`src/rtl/wb_regfile_mc.sv`:
```
// Wishbone register file: N_CH channels of {ctrl, period, divisor, dc}, single-cycle ack/err.
// Optional lock feature enabled by defining WB_REGFILE_LOCK_EN (ctrl[DW-1] locks the channel).
module wb_regfile_mc #(
    parameter int N_CH = 3,
    parameter int DW   = 16,
    parameter int AW   = 16
) (
    input  logic               i_wb_clk,
    input  logic               i_wb_rst_n,
    input  logic               i_wb_cyc,
    input  logic               i_wb_stb,
    input  logic               i_wb_we,
    input  logic [AW-1:0]      i_wb_adr,
    input  logic [DW/8-1:0]    i_wb_sel,
    input  logic [DW-1:0]      i_wb_data,
    output logic               o_wb_ack,
    output logic               o_wb_err,
    output logic [DW-1:0]      o_wb_data,
    output logic [N_CH*DW-1:0] o_ctrl,
    output logic [N_CH*DW-1:0] o_period,
    output logic [N_CH*DW-1:0] o_divisor,
    output logic [N_CH*DW-1:0] o_dc,
    output logic [N_CH-1:0]    o_cfg_upd
);

    localparam int NREG = 4 * N_CH;
    localparam int NB   = DW / 8;

    logic [DW-1:0]   regs_r [NREG];
    logic            ack_r;
    logic            err_r;
    logic [DW-1:0]   rdata_r;
    logic [N_CH-1:0] upd_r;

    logic            accept_s;
    logic            valid_s;
    logic            lock_s;
    logic            ok_s;
    logic            commit_s;
    logic [DW-1:0]   rd_word_s;

    // Request decode: address validity, lock check, and read mux.
    always_comb begin
        accept_s  = i_wb_cyc & i_wb_stb & ~ack_r & ~err_r;
        valid_s   = (i_wb_adr < AW'(NREG));
        rd_word_s = '0;
        lock_s    = 1'b0;
        for (int r = 0; r < NREG; r++) begin
            rd_word_s = (i_wb_adr == AW'(r)) ? regs_r[r] : rd_word_s;
        end
`ifdef WB_REGFILE_LOCK_EN
        for (int c = 0; c < N_CH; c++) begin
            lock_s = (i_wb_adr[AW-1:2] == (AW-2)'(c)) ? regs_r[4*c][DW-1] : lock_s;
        end
        // ctrl itself stays writable so software can clear the lock
        lock_s = lock_s & (i_wb_adr[1:0] != 2'd0);
`endif
        ok_s     = valid_s & ~(i_wb_we & lock_s);
        commit_s = accept_s & ok_s & i_wb_we;
    end

    // Register storage, bus response and update strobes.
    always_ff @(posedge i_wb_clk) begin
        if (!i_wb_rst_n) begin
            for (int r = 0; r < NREG; r++) begin
                regs_r[r] <= '0;
            end
            ack_r   <= 1'b0;
            err_r   <= 1'b0;
            rdata_r <= '0;
            upd_r   <= '0;
        end else begin
            ack_r   <= accept_s & ok_s;
            err_r   <= accept_s & ~ok_s;
            rdata_r <= (accept_s & ok_s & ~i_wb_we) ? rd_word_s : '0;
            for (int r = 0; r < NREG; r++) begin
                if (commit_s && (i_wb_adr == AW'(r))) begin
                    for (int b = 0; b < NB; b++) begin
                        if (i_wb_sel[b]) begin
                            regs_r[r][8*b +: 8] <= i_wb_data[8*b +: 8];
                        end
                    end
                end
            end
            // strobe fires even for sel=0 writes: the commit itself is the event
            for (int c = 0; c < N_CH; c++) begin
                upd_r[c] <= commit_s & (i_wb_adr[AW-1:2] == (AW-2)'(c));
            end
        end
    end

    assign o_wb_ack  = ack_r;
    assign o_wb_err  = err_r;
    assign o_wb_data = rdata_r;
    assign o_cfg_upd = upd_r;

    for (genvar c = 0; c < N_CH; c++) begin : g_ch
        assign o_ctrl   [c*DW +: DW] = regs_r[4*c + 0];
        assign o_period [c*DW +: DW] = regs_r[4*c + 1];
        assign o_divisor[c*DW +: DW] = regs_r[4*c + 2];
        assign o_dc     [c*DW +: DW] = regs_r[4*c + 3];
    end

endmodule

```
`config.mk`:
```
export PLATFORM = ihp-sg13g2
export DESIGN_NAME = wb_regfile_mc
export DESIGN_NICKNAME = d
export VERILOG_FILES = /design/src/rtl/wb_regfile_mc.sv
export SDC_FILE = /design/constraint.sdc
export NUM_CORES = 1
export LEC_CHECK = 0
export ABC_AREA = 1
export BUFFER_PORTS_ARGS = -buffer_cell sg13g2_buf_2
export CAP_MARGIN = 5
export CORE_MARGIN = 18
export CORE_UTILIZATION = 61
export CTS_CLUSTER_DIAMETER = 100
export DETAILED_ROUTE_END_ITERATION = 6
export GPL_TIMING_DRIVEN = 0
export PLACE_DENSITY = 0.89
export SETUP_SLACK_MARGIN = 0.4
export SYNTH_ARGS = -nofsm -noshare
export SYNTH_HDL_FRONTEND = slang
export SYNTH_SLANG_ARGS = --single-unit
```
`constraint.sdc`:
```
create_clock -name i_wb_clk -period 2 [get_ports i_wb_clk]
set_input_delay 0.3 -clock i_wb_clk [delete_from_list [all_inputs] [get_ports i_wb_clk]]
set_output_delay 0.3 -clock i_wb_clk [all_outputs]
set_load 0.05 [all_outputs]
```
==> results.sh, run 1 <==
export IMPL_die_h_um=222.2
export IMPL_cts_root_buffer="buf_8"
export IMPL_path_cells="buf_2, inv_1, nand3_1, nor2_2, buf_2, buf_2, buf_2, buf_2, nand4_1, nand2_1, nor2_1, nand2_1, nor2b_1, nor2b_1"
export IMPL_synth_area_leaders="dfrbpq_1 49%, nand2_1 16%, nand3_1 9.4%"
export IMPL_setup_slack_ps=423.5
export IMPL_crit_family="simple AND/OR/NAND/NOR gates"
export IMPL_gp_congestion=0.5837
export IMPL_io_buffers=250
export IMPL_num_fill_cells=1376
export IMPL_hold_buffers=0
export IMPL_internal_power_mw=8.081
export IMPL_hold_viol=0
export IMPL_metal2_length_um=29910
export IMPL_fin_crit_sh_pct=78.82
export IMPL_hpwl_um=56200
export IMPL_yosysTopAreaCell="dfrbpq_1"
export IMPL_cap_violations=0
export IMPL_seq_power_share_pct=60.0
export IMPL_route_detailed_drc=0
export IMPL_synth_common_cells="468 x nand2_1, 219 x nand3_1, 213 x dfrbpq_1"
export IMPL_tightest_slew_ps=439.8
export IMPL_grt_setup_unrepaired="yes"
export IMPL_final_area_um2=27690
export IMPL_wl_per_cell_um=34.29
export IMPL_yosysWarningCount=2
export IMPL_grt_overflow_total=0
export IMPL_cts_htree_levels=2
export IMPL_cp_arrival_ps=1760
export IMPL_syn2layout_area_growth_pct=30.96
export IMPL_powerDensity_nw_per_um2=347.3
export IMPL_firstDrtPassIters=5
export IMPL_syn_inst=1428
export IMPL_crit_path_frequent_cell="buf_2"
export IMPL_status="finished clean"
export IMPL_die_area_um2=49370
export IMPL_grtUsageTotal_pct=18.27
export IMPL_drt_initial_drc_count=1234
export IMPL_insertion_delay_ps=310
export IMPL_power_switching_mw=1.534
export IMPL_drive_gt1_share_pct=28.51
export IMPL_dr_wl_metal4_um=10380
export IMPL_clkSinkCount=213
export IMPL_antenna_found_initial=0
export IMPL_slew_headroom_pct=82.46
export IMPL_grt_max_degree=9
export IMPL_post_route_min_period_ps=1576
export IMPL_first_global_vias=11877
export IMPL_syn_area_um2=21150
export IMPL_coreArea_um2=34410
export IMPL_postLayoutCoreUtil_pct=80.49
export IMPL_hold_class="input pin to flop"
export IMPL_wl_metal3_um=29410
export IMPL_cts_buffers=32
export IMPL_n_tap_cell=0
export IMPL_leakage_nw=629.6
export IMPL_peakVddDrop_mv=6.077
export IMPL_insertedDiodeCount=0
export IMPL_fin_skew_ps=4.415
export IMPL_path_clk_slew_ps=30
export IMPL_routed_via_density=6.272
export IMPL_end_kind="flop"
export IMPL_crit_buf_inv=6
export IMPL_swShare_pct=15.96
export IMPL_ys_seq_area_share_pct=49.34
export IMPL_initial_core_util_pct=61.46
export IMPL_ys_flop_type="dfrbpq_1"
export IMPL_place_area_um2=25740
export IMPL_cts_tree="built"
export IMPL_critical_path_class="input pin to flop"
export IMPL_setup_viol=0
export IMPL_slowest_delay_ps=160
export IMPL_pwr_share_comb_pct=3.5
export IMPL_core_rowCount=49
export IMPL_vias=12871
export IMPL_worst_ep_required_time_ps=2180
export IMPL_pre_cts_ws_ps=-226.0
export IMPL_wirelength_um=70370
export IMPL_synth_seq_cells=213
export IMPL_die_w_um=222.2
export IMPL_cp_start_kind="input pin"
export IMPL_netlist_cell_type_count=26
export IMPL_drv_fanout=0
export IMPL_yosysTopAreaCellShare_pct=49.34
export IMPL_multi_input_area_um2=9096
export IMPL_crit_path_max_fanout=8
export IMPL_synth_area_per_cell_um2=14.81
export IMPL_drv_slew=0
export IMPL_ctsLongestPathBuffers=3
export IMPL_nNetsFinal=2091
export IMPL_ios=252
export IMPL_grt_pass1_wl_um=98490
export IMPL_detail_route_antenna_nets=0
export IMPL_cpMaxStageDelayCell="buf_2"
export IMPL_ff_latch_area_um2=10430
export IMPL_fmax_mhz=634.3
export IMPL_pwr_share_clk_pct=36.5
export IMPL_synth_most_common_cell="nand2_1"
-- registers in the layout, indices dropped and copies added, names as in the netlist --
register	flops
regs_r	192
o_wb_data	16
o_wb_ack	1
o_cfg_upd	3
o_wb_err	1
-- per-stage QoR --
step | hold slack [ps] | total power [mW] | setup TNS [ps] | std cells
6_report | 243.8 | 9.617 | 0 | 2052
5_1_grt | 225.8 | 9.740 | 0 | 2052
3_5_place_dp | 293.5 | 6.125 | -26640 | 1999
2_1_floorplan | 427.0 | 5.976 | 0 | 1640
4_1_cts | 224.5 | 9.552 | 0 | 2040
3_3_place_gp | 291.5 | 6.085 | 0 | 1890
-- layout make-up --
class / instances / area share, %
plain buffers: 114 / 4.101
multi-input cells: 1049 / 32.84
tie cells: 213 / 5.582
clock buffers: 34 / 5.097
repair buffers: 378 / 12.68
flip-flops and latches: 213 / 37.68
inverters: 51 / 2.011
-- power by group through the flow --
stage | logic (mW) | clock network (mW) | registers [mW]
floorplan | 0.156 | 0 | 5.82
global placement | 0.266 | 0 | 5.82
detailed placement | 0.305 | 0 | 5.82
CTS | 0.310 | 3.47 | 5.77
global route | 0.359 | 3.61 | 5.77
finish | 0.340 | 3.51 | 5.77
-- path summary, 6_finish.rpt --
path	from	endpoint	slack, ps	cells past startpoint
setup / recovery	i_wb_adr[7]	o_wb_data[14]	420	14
hold / removal	i_wb_data[5]	regs_r[0][165]	240	5
setup reg to reg	o_wb_err	regs_r[0][111]	430	13
hold reg to reg	regs_r[0][12]	regs_r[0][12]	310	2
-- cell families after synthesis --
family	Yosys count	share of synthesized area, %
compound gates	2	0.1115
buf+inv	165	7.799
flops	213	49.34
other cells	1	0.03432
simple gates	1047	42.71
-- layer usage --
metal,GRT usage [%],part of all wire [%]
Metal2,43.23,43
Metal5,0.2641,0.95
Metal3,27.64,42
Metal4,3.974,15
-- worst min-delay path: cells and delay by family --
kind                   cells  cell delay [ps]
AND/OR/NAND/NOR            3              120
buffers and inverters      2               90
-- cell usage in the layout, fill, tap and decap left out, types with 2 or more instances in the layout --
master,synthesis,layout
nand4_1,112,112
buf_8,3,15
buf_1,58,120
nor2_2,2,7
buf_16,0,28
nor2b_1,42,36
buf_2,31,313
buf_4,22,50
nand2_2,133,133
or2_1,2,2
nor3_2,3,3
inv_2,2,2
dfrbpq_1,213,213
and2_1,2,2
nor2b_2,2,8
tiehi,1,213
nand3_1,219,219
inv_4,4,4
inv_8,20,20
nand2_1,468,468
inv_1,25,25
nor2_1,58,53
-- what timing repair did --
item | CTS | global route
pin swaps | 2 | 9
setup buffers | 7 | 12
hold endpoints to repair | 0 | 0
gates resized for setup | 68 | 47
endpoints found under the setup margin | 183 | 195
(Power assumes the default switching activity.)
==> run 2: changes to the inputs <==
- CORE_UTILIZATION: 61 -> 56
- PLACE_DENSITY: 0.89 -> 0.82
- clock period: 2 -> 1.6 ns (I/O delays scaled with it)
==> run 2 against run 1 <==
  * The run now ends with DRC unresolved
  * Flip-flop and latch count is the same
  * Clock skew grew 2.8 ps
  * Critical path depth is the same
  * Count of clock-buffer cells in the layout is the same
  * Clock power grew 26%
  * Critical path type unchanged
  * Largest cell class unchanged
  * Highest routed layer unchanged
==> results.sh, run 2 (synthesis gave the netlist of run 1 again) <==
export IMPL_status="complete, but fails checks"
export IMPL_violations="DRC"
export IMPL_vias=14860
export IMPL_drv_slew=0
export IMPL_end_kind="flop"
export IMPL_slowest_delay_ps=240
export IMPL_grt_max_degree=9
export IMPL_post_route_min_period_ps=1584
export IMPL_regMostFlops="regs_r"
export IMPL_die_area_um2=53050
export IMPL_hpwl_um=56640
export IMPL_layout_common_cells="342 x nand2_2, 315 x buf_2, 259 x nand2_1"
export IMPL_fin_crit_sh_pct=98.99
export IMPL_cts_htree_levels=2
export IMPL_final_cells=2133
export IMPL_syn2layout_area_growth_pct=51.02
export IMPL_critical_path_class="input pin to flop"
export IMPL_die_h_um=230.3
export IMPL_fin_skew_ps=7.223
export IMPL_insertion_delay_ps=310
export IMPL_n_tap_cell=0
export IMPL_fmax_mhz=631.4
export IMPL_nNetsFinal=2172
export IMPL_crit_buf_inv=6
export IMPL_ctsLongestPathBuffers=3
export IMPL_crit_family="simple AND/OR/NAND/NOR gates"
export IMPL_dp_cells=1999
export IMPL_fin_total_pwr_mw=12.19
export IMPL_antenna_found_initial=0
export IMPL_r2r_slack_ps=130
export IMPL_cp_arrival_ps=1760
export IMPL_final_area_um2=31940
export IMPL_grt_pass1_wl_um=105600
export IMPL_cts_buffers=32
export IMPL_final_common_cell="nand2_2"
export IMPL_cts_tree="built"
export IMPL_drv_fanout=0
export IMPL_place_area_um2=25950
export IMPL_cpMaxStageDelayCell="nand4_1"
export IMPL_grtUsageTotal_pct=18.30
export IMPL_first_global_vias=12614
export IMPL_grt_overflow_total=0
export IMPL_slew_headroom_pct=81.07
export IMPL_drive_gt1_share_pct=42.90
export IMPL_setup_viol=0
export IMPL_ios=252
export IMPL_peakVddDrop_mv=12.10
export IMPL_insertedDiodeCount=0
export IMPL_detail_route_antenna_nets=0
export IMPL_wirelength_um=89930
export IMPL_largest_register_ffs=192
export IMPL_dr_wl_metal4_um=18180
export IMPL_leakage_nw=726.1
export IMPL_gp_congestion=0.5664
export IMPL_coreArea_um2=37380
export IMPL_cts_root_buffer="buf_8"
export IMPL_routed_via_density=6.967
export IMPL_crit_path_frequent_cell="buf_4"
export IMPL_crit_path_max_fanout=8
export IMPL_metal2_length_um=35550
export IMPL_hold_viol=0
export IMPL_drt_initial_drc_count=2394
export IMPL_powerDensity_nw_per_um2=381.6
export IMPL_initial_core_util_pct=56.57
export IMPL_hold_class="input pin to flop"
export IMPL_cp_start_kind="input pin"
export IMPL_whs_ps=197.7
export IMPL_num_fill_cells=1079
export IMPL_postLayoutCoreUtil_pct=85.43
export IMPL_die_w_um=230.3
export IMPL_worst_ep_required_time_ps=1780
export IMPL_cap_violations=0
export IMPL_core_rowCount=51
export IMPL_io_buffers=250
export IMPL_grt_setup_unrepaired="yes"
export IMPL_wl_metal3_um=33800
export IMPL_tightest_slew_ps=474.7
export IMPL_route_detailed_drc=1
export IMPL_wl_per_cell_um=42.16
export IMPL_firstDrtPassIters=7
export IMPL_path_cells="buf_2, inv_2, nand3_1, buf_4, nor2_1, buf_4, buf_1, buf_4, nand4_1, nand2_1, nor2_1, nand2_1, nor2b_2, nor2b_1"
export IMPL_clkSinkCount=213
export IMPL_path_clk_slew_ps=30
[run 2: changes by cell type in the layout (fill, tap and decap cells not counted), sizes merged]
cell,change
buf,+81
[run 2: area by class of cell]
| class | instances | area, um2 | area share, % |
|---|---|---|---|
| Inverter | 51 | 923.5 | 2.892 |
| Clock buffer | 34 | 1412 | 4.420 |
| Timing Repair Buffer | 459 | 6006 | 18.81 |
| Tie cell | 213 | 1546 | 4.841 |
| Buffer | 114 | 1631 | 5.108 |
| Sequential cell | 213 | 10440 | 32.68 |
| Multi-Input combinational cell | 1049 | 9981 | 31.25 |
[run 2: layer usage]
metal	share of wire (%)	vias to the layer above	GRT usage, %
Metal1	-	6062	-
Metal2	40	6660	42.81
Metal3	38	1816	27.27
Metal4	20	322	4.492
Metal5	2.7	-	0.6617
[run 2: path summary, 6_finish.rpt]
kind,start,to,cells past startpoint
setup reg to reg,o_wb_err,regs_r[0][119],12
hold reg to reg,regs_r[0][172],regs_r[0][172],2
hold / removal,i_wb_data[6],regs_r[0][182],5
setup / recovery,i_wb_adr[6],o_wb_data[2],14
[run 2: worst min-delay path, cell delays in order]
cell and delay, ps:
buf_2 70, nand2_1 30, inv_1 50, nand2_2 40, nand2_1 40
[run 2: power by group]
group | switching, mW | internal [mW]
combinational | 0.393 | 0.148
sequential | 0.000346 | 7.21
clock | 1.63 | 2.80
[run 2: repair_timing]
action                                  4_1_cts  5_1_grt
hold endpoints to repair                      0        0
setup buffers                                58       42
hold buffers                                  0        0
pin swaps                                   138       70
endpoints found under the setup margin      208      208
resized for setup                           341      251
[run 2: metrics by stage]
stage | TNS (ps) | setup slack (ps)
6_report | 0 | 16.23
5_1_grt | 0 | 15.01
4_1_cts | 0 | 279.4
3_5_place_dp | -108130 | -680.1
3_3_place_gp | -28640 | -201.9
2_1_floorplan | 0 | 219.4
==> run 3: changes to the inputs <==
- RECOVER_POWER: unset -> 25
==> run 3 against run 2 <==
  * The flow now finishes without violations
  * Combinational power is essentially flat
  * Utilization down 0.52 points
  * Register-to-register slack about the same
  * Routed wire length hardly changed
  * Clock power about the same
  * Global-route usage is the same
  * Non-clock buffer count stayed put
  * Flip-flop and latch count stayed put
==> results.sh, run 3 (synthesis gave the netlist of run 1 again) <==
export IMPL_grt_overflow_total=0
export IMPL_slew_headroom_pct=82.39
export IMPL_grtUsageTotal_pct=18.30
export IMPL_fmax_mhz=635.6
export IMPL_cts_root_buffer="buf_8"
export IMPL_die_w_um=230.3
export IMPL_ios=252
export IMPL_die_area_um2=53050
export IMPL_cap_violations=0
export IMPL_wl_per_cell_um=42.18
export IMPL_powerDensity_nw_per_um2=383.9
export IMPL_final_cells=2133
export IMPL_ctsLongestPathBuffers=3
export IMPL_regMostFlops="regs_r"
export IMPL_cts_tree="built"
export IMPL_post_route_min_period_ps=1573
export IMPL_tightest_slew_ps=441.5
export IMPL_grt_pass1_wl_um=105600
export IMPL_postLayoutCoreUtil_pct=84.90
export IMPL_leakage_nw=719.1
export IMPL_die_h_um=230.3
export IMPL_hold_class="input pin to flop"
export IMPL_nNetsFinal=2172
export IMPL_power_switching_mw=2.025
export IMPL_routed_via_density=6.977
export IMPL_dp_cells=1999
export IMPL_drive_gt1_share_pct=37.93
export IMPL_core_rowCount=51
export IMPL_internal_power_mw=10.16
export IMPL_cp_start_kind="input pin"
export IMPL_critical_path_class="input pin to flop"
export IMPL_end_kind="flop"
export IMPL_seq_power_share_pct=59.2
export IMPL_fin_crit_sh_pct=98.34
export IMPL_worst_ep_required_time_ps=1780
export IMPL_wirelength_um=89960
export IMPL_io_buffers=250
export IMPL_initial_core_util_pct=56.57
export IMPL_wl_metal3_um=33460
export IMPL_hold_buffers=0
export IMPL_firstDrtPassIters=7
export IMPL_setup_viol=0
export IMPL_fin_total_pwr_mw=12.19
export IMPL_metal2_length_um=35670
export IMPL_first_global_vias=12614
export IMPL_multi_input_area_um2=9974
export IMPL_antenna_found_initial=0
export IMPL_pwr_share_comb_pct=4.4
export IMPL_setup_slack_ps=26.58
export IMPL_cp_arrival_ps=1760
export IMPL_detail_route_antenna_nets=0
export IMPL_drv_fanout=0
export IMPL_layout_common_cells="341 x nand2_2, 260 x nand2_1, 224 x buf_1"
export IMPL_vias=14883
export IMPL_grt_setup_unrepaired="yes"
export IMPL_ff_latch_area_um2=10440
export IMPL_pre_cts_ws_ps=-680.1
export IMPL_insertedDiodeCount=0
export IMPL_syn2layout_area_growth_pct=50.09
export IMPL_route_detailed_drc=0
export IMPL_dr_wl_metal4_um=18060
export IMPL_insertion_delay_ps=310
export IMPL_num_fill_cells=1158
export IMPL_n_tap_cell=0
export IMPL_crit_path_max_fanout=8
export IMPL_cts_buffers=32
export IMPL_path_clk_slew_ps=30
export IMPL_drt_initial_drc_count=2358
export IMPL_setup_tns_ps=0
export IMPL_clkSinkCount=213
export IMPL_pwr_share_clk_pct=36.4
export IMPL_largest_register_ffs=192
export IMPL_hpwl_um=56640
export IMPL_coreArea_um2=37380
export IMPL_status="finished clean"
export IMPL_fin_skew_ps=6.507
export IMPL_gp_congestion=0.5664
export IMPL_final_common_cell="nand2_2"
export IMPL_drv_slew=0
export IMPL_grt_max_degree=9
export IMPL_cts_htree_levels=2
export IMPL_swShare_pct=16.62
export IMPL_hold_viol=0
export IMPL_peakVddDrop_mv=12.12
-- run 3: changes by cell type in the layout (fill, tap and decap cells not counted) --
cell / previous run / this run
nand2_1: 259 / 260
buf_2: 315 / 211
nand2_2: 342 / 341
buf_1: 120 / 224
nor2_2: 26 / 25
nor2_1: 34 / 35
-- run 3: path summary, 6_finish.rpt --
check	to	slack [ps]	start	cells past startpoint
setup / recovery	regs_r[0][122]	30	i_wb_adr[3]	14
hold / removal	regs_r[0][176]	200	i_wb_data[0]	5
setup reg to reg	regs_r[0][119]	130	o_wb_err	12
hold reg to reg	regs_r[0][173]	310	regs_r[0][173]	2
-- run 3: final cells by class --
cell class	count	area share, %
Sequential cell	213	32.88
Multi-Input combinational cell	1049	31.42
Timing Repair Buffer	459	18.33
Buffer	114	5.139
Tie cell	213	4.871
Clock buffer	34	4.447
Inverter	51	2.910
-- run 3: what timing repair did --
action,CTS,global route
endpoints found under the hold margin,0,0
gates resized for setup,341,251
pin swaps,138,70
setup buffers,58,42
setup endpoints to repair,208,208
-- run 3: power by group through the flow --
stage               sequential, mW  clock (mW)  combinational (mW)
finish                        7.21        4.43               0.540
global route                  7.21        4.56               0.553
CTS                           7.21        4.34               0.435
detailed placement            7.27           0               0.393
global placement              7.27           0               0.342
floorplan                     7.28           0               0.200
-- run 3: worst max-delay path: stages --
cell and delay, ps:
buf_16 60, inv_8 30, nand3_1 150, nor2_1 150
buf_4 160, nand2_2 90, nor2b_1 160, buf_8 140
nand3_1 110, buf_4 110, buf_2 130, inv_4 70
nand2_1 70, nand2_1 80
-- run 3: metal layers --
metal	share of wire, %	track usage, %	vias up
Metal5	3.1	0.6617	-
Metal4	20	4.492	323
Metal3	37	27.27	1852
Metal2	40	42.81	6644
Metal1	-	-	6064
-- run 3: through the flow --
stage | area, um2 | hold WS, ps
floorplan | 22890 | 380.5
global placement | 25150 | 291.1
detailed placement | 25950 | 296.0
CTS | 30030 | 165.5
global route | 31740 | 187.0
finish | 31740 | 198.6
